$ cat src/rtl/accelerator_transformer_streamer_pkg.sv
// Shared types and helpers for the transformer matrix operand streamer.
// Pure definitions: no latency, no flow control.
package accelerator_transformer_streamer_pkg;

  typedef enum logic [1:0] {
    IDLE,
    STREAM,
    ROW_END,
    DONE
  } stream_state_t;

  // Width used when clamping the requested matrix dimensions.
  localparam int SIZE_W = 64;

  function automatic logic [SIZE_W-1:0] clamp_size(input logic [SIZE_W-1:0] v,
                                                   input logic [SIZE_W-1:0] lim);
    return (v > lim) ? lim : v;
  endfunction

  // Row-major address of element (i, j) in a buffer with a fixed row stride.
  function automatic int unsigned elem_addr(input int unsigned i,
                                            input int unsigned j,
                                            input int unsigned stride);
    return i * stride + j;
  endfunction

endpackage

$ cat src/rtl/accelerator_transformer_matrix_buffer.sv
// Operand matrix store: one write port, one combinational read port, no reset.
// Write lands on the clock edge; read has zero latency; never stalls.
module accelerator_transformer_matrix_buffer
  import accelerator_transformer_streamer_pkg::*;
#(
  parameter int DATA_SIZE = 64,
  parameter int DEPTH     = 64,
  parameter int ADDR_SIZE = 6
) (
  input  logic                 core_clk,
  input  logic                 wr_vld,
  input  logic [ADDR_SIZE-1:0] wr_addr,
  input  logic [DATA_SIZE-1:0] wr_dat,
  input  logic [ADDR_SIZE-1:0] rd_addr,
  output logic [DATA_SIZE-1:0] rd_dat
);

  logic [DATA_SIZE-1:0] mem [DEPTH];
  logic                 wr_ok;

  // Addresses past the last element are dropped silently.
  generate
    if (DEPTH == (1 << ADDR_SIZE)) begin : g_pow2
      assign wr_ok = wr_vld;
    end else begin : g_np2
      assign wr_ok = wr_vld && (int'(wr_addr) < DEPTH);
    end
  endgenerate

  always_ff @(posedge core_clk) begin
    if (wr_ok) begin
      mem[wr_addr] <= wr_dat;
    end
  end

  assign rd_dat = mem[rd_addr];

endmodule

$ cat src/rtl/accelerator_standard_transformer_matrix_streamer.sv
// Streams a buffered operand matrix row by row; one element per request, 1-cycle request-to-strobe.
// Paced entirely by the consumer's row/element requests; holds DATA_OUT while no request arrives.
module accelerator_standard_transformer_matrix_streamer
  import accelerator_transformer_streamer_pkg::*;
#(
  parameter int DATA_SIZE  = 64,
  parameter int SIZE_I_MAX = 8,
  parameter int SIZE_J_MAX = 8,
  localparam int ADDR_SIZE = $clog2(SIZE_I_MAX * SIZE_J_MAX)
) (
  input  logic                 CLK,
  input  logic                 RST,
  input  logic                 START,
  output logic                 READY,
  input  logic [DATA_SIZE-1:0] SIZE_I_IN,
  input  logic [DATA_SIZE-1:0] SIZE_J_IN,
  input  logic                 WR_ENABLE,
  input  logic [ADDR_SIZE-1:0] WR_ADDR,
  input  logic [DATA_SIZE-1:0] WR_DATA,
  output logic [DATA_SIZE-1:0] DATA_OUT,
  output logic                 DATA_I_ENABLE,
  output logic                 DATA_J_ENABLE,
  input  logic                 DATA_I_REQUEST,
  input  logic                 DATA_J_REQUEST
);

  localparam int DEPTH = SIZE_I_MAX * SIZE_J_MAX;
  localparam int IW    = $clog2(SIZE_I_MAX + 1);
  localparam int JW    = $clog2(SIZE_J_MAX + 1);

  stream_state_t        state;
  logic [IW-1:0]        i_cnt;
  logic [JW-1:0]        j_cnt;
  logic [IW-1:0]        si_last;
  logic [JW-1:0]        sj_last;

  logic [IW-1:0]        si_in_c;
  logic [JW-1:0]        sj_in_c;
  logic                 emit_i;
  logic                 emit_j;
  logic                 go_done;
  logic                 go_row_end;
  logic [IW-1:0]        nxt_i;
  logic [JW-1:0]        nxt_j;
  logic [ADDR_SIZE-1:0] rd_addr;
  logic [DATA_SIZE-1:0] rd_dat;
  logic [DATA_SIZE-1:0] emit_dat;

  assign si_in_c = IW'(clamp_size(SIZE_W'(SIZE_I_IN), SIZE_W'(SIZE_I_MAX)));
  assign sj_in_c = JW'(clamp_size(SIZE_W'(SIZE_J_IN), SIZE_W'(SIZE_J_MAX)));

  always_comb begin
    emit_i     = 1'b0;
    emit_j     = 1'b0;
    go_done    = 1'b0;
    go_row_end = 1'b0;
    nxt_i      = i_cnt;
    nxt_j      = j_cnt;
    case (state)
      IDLE: begin
        if (START) begin
          if (si_in_c == '0 || sj_in_c == '0) begin
            go_done = 1'b1;
          end else begin
            emit_i = 1'b1;
            emit_j = 1'b1;
            nxt_i  = '0;
            nxt_j  = '0;
          end
        end
      end
      STREAM, ROW_END: begin
        // Row request wins over element request; ROW_END only listens to rows.
        if (DATA_I_REQUEST) begin
          if (i_cnt < si_last) begin
            emit_i = 1'b1;
            emit_j = 1'b1;
            nxt_i  = i_cnt + IW'(1);
            nxt_j  = '0;
          end else begin
            go_done = 1'b1;
          end
        end else if (DATA_J_REQUEST && state == STREAM) begin
          if (j_cnt < sj_last) begin
            emit_j = 1'b1;
            nxt_j  = j_cnt + JW'(1);
          end else if (i_cnt < si_last) begin
            go_row_end = 1'b1;
          end else begin
            go_done = 1'b1;
          end
        end
      end
      default: ;
    endcase
  end

  assign rd_addr = ADDR_SIZE'(elem_addr(32'(nxt_i), 32'(nxt_j), SIZE_J_MAX));

  // A write landing on the same edge as the emission must still be seen.
  assign emit_dat = (WR_ENABLE && WR_ADDR == rd_addr) ? WR_DATA : rd_dat;

  accelerator_transformer_matrix_buffer #(
    .DATA_SIZE (DATA_SIZE),
    .DEPTH     (DEPTH),
    .ADDR_SIZE (ADDR_SIZE)
  ) u_buffer (
    .core_clk (CLK),
    .wr_vld   (WR_ENABLE),
    .wr_addr  (WR_ADDR),
    .wr_dat   (WR_DATA),
    .rd_addr  (rd_addr),
    .rd_dat   (rd_dat)
  );

  always_ff @(posedge CLK or negedge RST) begin
    if (!RST) begin
      state         <= IDLE;
      i_cnt         <= '0;
      j_cnt         <= '0;
      si_last       <= '0;
      sj_last       <= '0;
      READY         <= 1'b0;
      DATA_OUT      <= '0;
      DATA_I_ENABLE <= 1'b0;
      DATA_J_ENABLE <= 1'b0;
    end else begin
      DATA_I_ENABLE <= emit_i;
      DATA_J_ENABLE <= emit_j;
      READY         <= go_done;
      i_cnt         <= nxt_i;
      j_cnt         <= nxt_j;
      if (emit_j) begin
        DATA_OUT <= emit_dat;
      end
      case (state)
        IDLE: begin
          if (START) begin
            si_last <= (si_in_c == '0) ? '0 : si_in_c - IW'(1);
            sj_last <= (sj_in_c == '0) ? '0 : sj_in_c - JW'(1);
            state   <= go_done ? DONE : STREAM;
          end
        end
        STREAM, ROW_END: begin
          if (go_done) begin
            state <= DONE;
          end else if (go_row_end) begin
            state <= ROW_END;
          end else if (emit_i) begin
            state <= STREAM;
          end
        end
        DONE:    state <= IDLE;
        default: state <= IDLE;
      endcase
    end
  end

endmodule

$ cat config.mk
export PLATFORM = ihp-sg13g2
export DESIGN_NAME = accelerator_standard_transformer_matrix_streamer
export DESIGN_NICKNAME = d
export VERILOG_FILES = /design/src/rtl/accelerator_transformer_streamer_pkg.sv /design/src/rtl/accelerator_transformer_matrix_buffer.sv /design/src/rtl/accelerator_standard_transformer_matrix_streamer.sv
export SDC_FILE = /design/constraint.sdc
export NUM_CORES = 2
export LEC_CHECK = 0
export BUFFER_PORTS_ARGS = -buffer_cell sg13g2_buf_2
export CORE_MARGIN = 24
export CORE_UTILIZATION = 30
export DETAILED_ROUTE_END_ITERATION = 8
export GPL_TIMING_DRIVEN = 0
export SYNTH_ARGS = -nofsm -noshare
export SYNTH_HDL_FRONTEND = slang
export SYNTH_SLANG_ARGS = --single-unit
$ cat constraint.sdc
create_clock -name CLK -period 2.9 [get_ports CLK]
set_clock_uncertainty 0.2 [all_clocks]
set_input_delay 0.435 -clock CLK [delete_from_list [all_inputs] [get_ports CLK]]
set_output_delay 0.435 -clock CLK [all_outputs]
set_load 0.02 [all_outputs]
==> insert_results.sql <==
INSERT INTO impl_metrics (metric_group, metric, value, unit) VALUES
('grt', 'grt_max_degree', '17', ''),
('power', 'switching_power_summed_over_all_nets', '59.7', 'mW'),
('clock_network', 'cts_tree', 'done', ''),
('drt', 'wl_per_cell', '63.8', 'um'),
('finish', 'final_nets', '20965', ''),
('setup_path', 'r2r-start', 'state[0]', ''),
('placement', 'io_buffers', '192', ''),
('finish', 'filler_cell_count', '68568', ''),
('timing', 'fanout_violations', '30', ''),
('finish', 'fraction_of_final_layout_cells_sized_beyond_drive_strength_1', '11.8', '%'),
('setup_path', 'critical_path_peak_fanout', '8', ''),
('setup_path', 'timing.critical_path.from', 'SIZE_J_IN[41]', ''),
('power', 'power_density', '470', 'mW/mm^2'),
('timing', 'least_setup_slack_across_all_paths_after_layout', '-582', 'ps'),
('drt', 'detailroute.via_count', '147416', ''),
('timing', 'timing.hold.ws', '87.8', 'ps'),
('floorplanning', 'rows', '286', ''),
('power', 'vdd_ir_max', '0.0112', 'V'),
('logic_synthesis', 'synth_cells', '13910', ''),
('logic_synthesis', 'synth_top_cell_by_area', 'dfrbpq_1', ''),
('clock_network', 'clock_tree.root_cell', 'buf_16', ''),
('clock_network', 'clock_latency', '600', 'ps'),
('drt', 'detail_route.first_pass.iterations', '7', ''),
('logic_synthesis', 'synth_comb_area_leader', 'multiplexers', ''),
('floorplanning', 'initial_core_util', '30.1', '%'),
('logic_synthesis', 'synthesis.area', '0.352', 'sq mm'),
('floorplanning', 'die_height', '1130', 'um'),
('power', 'cell_internal_pwr', '151', 'mW'),
('worst_hold_path', 'worst_hold_check_path_type', 'flip-flop to flip-flop', ''),
('drt', 'route.detailed.vias_per_inst', '7.05', ''),
('timing', 'drv_slew', '0', ''),
('finish', 'syn_to_final_growth', '27.3', '%'),
('grt', 'first_pass_grt_wire_length', '1670000', 'um'),
('timing', 'final-setup-viol-count', '1327', ''),
('grt', 'grt_overflow_total', '0', ''),
('logic_synthesis', 'muxShareOfSynthArea', '29.4', '%'),
('timing', 'achievable-frequency', '287', 'MHz'),
('drt', 'route.final.wire_length', '1330000', 'um'),
('floorplanning', 'die_area', '1.28', 'sq mm'),
('floorplanning', 'top_level_ports', '271', ''),
('setup_path', 'required', '3160', 'ps'),
('logic_synthesis', 'synthDistinctLibCells', '43', ''),
('logic_synthesis', 'synth_seq_area_share', '58.1', '%'),
('setup_path', 'worst-setup-path-type', 'primary input to flip-flop', ''),
('setup_path', 'critPathArrivalTime', '3740', 'ps'),
('logic_synthesis', 'synthDominantCellAreaShare', '58.1', '%'),
('logic_synthesis', 'synth.cells.most_frequent', 'mux2_1, dfrbpq_1, buf_1', ''),
('power', 'total_power', '211', 'mW'),
('logic_synthesis', 'syn_avg_cell_area', '25.3', 'sq um'),
('status', 'failed_checks', 'max-fanout violations, negative setup slack', ''),
('logic_synthesis', 'synth-compound-area-share', '2.28', '%'),
('clock_network', 'numCtsBuffers', '720', ''),
('setup_path', 'timing.critical_path.to_type', 'flip-flop', ''),
('flow_run', 'max_cap_violations', '0', ''),
('logic_synthesis', 'synth_seq_cells', '4179', ''),
('grt', 'first_global_vias', '139907', ''),
('logic_synthesis', 'synthTopCellsByArea', 'dfrbpq_1, mux2_1, mux4_1, buf_1, nand2_1', ''),
('drt', 'antenna_left', '0', ''),
('power', 'leakage', '48700', 'nW'),
('drt', 'drt_iter0_drc', '17034', ''),
('drt', 'drcViolationCount', '0', ''),
('logic_synthesis', 'dominantRegCellSynth', 'dfrbpq_1', ''),
('clock_network', 'clock_transition_at_the_registers_of_the_reported_paths', '30', 'ps'),
('clock_network', 'cts_sinks', '4179', ''),
('floorplanning', 'floorplan.die.width', '1130', 'um'),
('placement', 'detailedPlace.worstSlack', '-3060', 'ps'),
('floorplanning', 'placeableCoreArea', '1.17', 'sq mm'),
('floorplanning', 'tapCellCount', '0', ''),
('setup_path', 'crit_path_start_kind', 'primary input', ''),
('worst_hold_path', 'min_from', 'i_cnt[3]', ''),
('status', 'outcome', 'finished, violations left', '');
timing repair:
item                                   in CTS  in global routing
endpoints found under the hold margin     601                  1
setup endpoints to repair                 970                190
gates resized for setup                  1763                222
hold buffers                               85                  1
setup buffers                             295                 77
pin swaps                                 267                177
power groups by stage:
stage	clock network, mW	logic [mW]	registers (mW)
after floorplan	0	22.6	91.3
after global placement	0	44.8	91.9
after detailed placement	0	50.0	92.2
after CTS	55.2	59.2	91.6
after global routing	57.3	64.1	92.2
final	55.9	63.0	91.8
cell type report:
cell class / instances / area, sq um / share of cell area [%]
flip-flops and latches: 4179 / 205000 / 45.6
multi-input cells: 8120 / 133000 / 29.7
clock buffers: 732 / 33200 / 7.40
tie cells: 4096 / 29700 / 6.63
repair buffers: 2053 / 27100 / 6.03
plain buffers: 1560 / 19600 / 4.38
diodes: 138 / 751 / 0.167
inverters: 31 / 247 / 0.0550
per-layer routing:
metal   wire [um]  vias to the layer above  track usage (%)
Metal5      30800                        -            0.903
Metal4     169000                     1164             4.20
Metal3     584000                     9667             20.6
Metal2     551000                    72323             26.3
Metal1          -                    64262                -
through the flow:
| stage | cell area, sq um | setup TNS [ps] | utilization [%] | cells |
|---|---|---|---|---|
| 5_1_grt | 448000 | -27720 | 38.3 | 20835 |
| 2_1_floorplan | 382000 | 0 | - | 18005 |
| 3_5_place_dp | 395000 | -2350400 | 33.7 | 19606 |
| 4_1_cts | 445000 | -18610 | 38.0 | 20706 |
| 3_3_place_gp | 384000 | -1730500 | 32.8 | 18197 |
| 6_report | 449000 | -170450 | 38.3 | 20909 |
sequential cells by signal, indices dropped and copies added (netlist names), 2 cells and up:
register / cells
DATA_OUT: 64
sj_last: 3
i_cnt: 4
u_buffer.mem: 4096
state: 2
si_last: 3
j_cnt: 4
critical path: stages:
cell and delay, ps:
buf_2 60, nor4_2 150, nand4_1 220, nor4_2 250, buf_8 140, a221oi_1 80
buf_4 130, buf_8 90, buf_2 200, nand2b_1 130, buf_2 110, buf_2 180
nor2_2 440, buf_2 310, buf_2 350, o21ai_1 160, nand3_1 170, a21oi_1 100
worst paths after layout:
kind	slack, ps	endpoint	cells past startpoint
setup / recovery	-580	DATA_OUT[31]	18
hold / removal	90	i_cnt[3]	1
setup reg to reg	-450	DATA_OUT[50]	20
hold reg to reg	90	i_cnt[3]	1
max in group asynchronous	780	DATA_OUT[18]	4
min in group asynchronous	290	DATA_OUT[58]	2
placed cells by master, fill, tap and decap left out, types with 138 or more instances in the layout:
master     instances
o21ai_1          322
nor2_1           242
buf_2            533
nand4_1          182
tiehi           4096
antennanp        138
a22oi_1          213
buf_16          1001
buf_4            277
buf_8            397
buf_1           2051
nand2_1          825
nand3_1          598
mux2_1          4243
mux4_1           694
dfrbpq_1        4174
cell families after synthesis:
logic type,count (synthesis)
muxes,4941
DFF,4179
and+or+nand+nor,2365
buffers and inverters,1610
AOI/OAI and AO/OA,808
xor gates and xnor gates,6
other,1
Note: power is estimated with default switching activity, not from simulation.
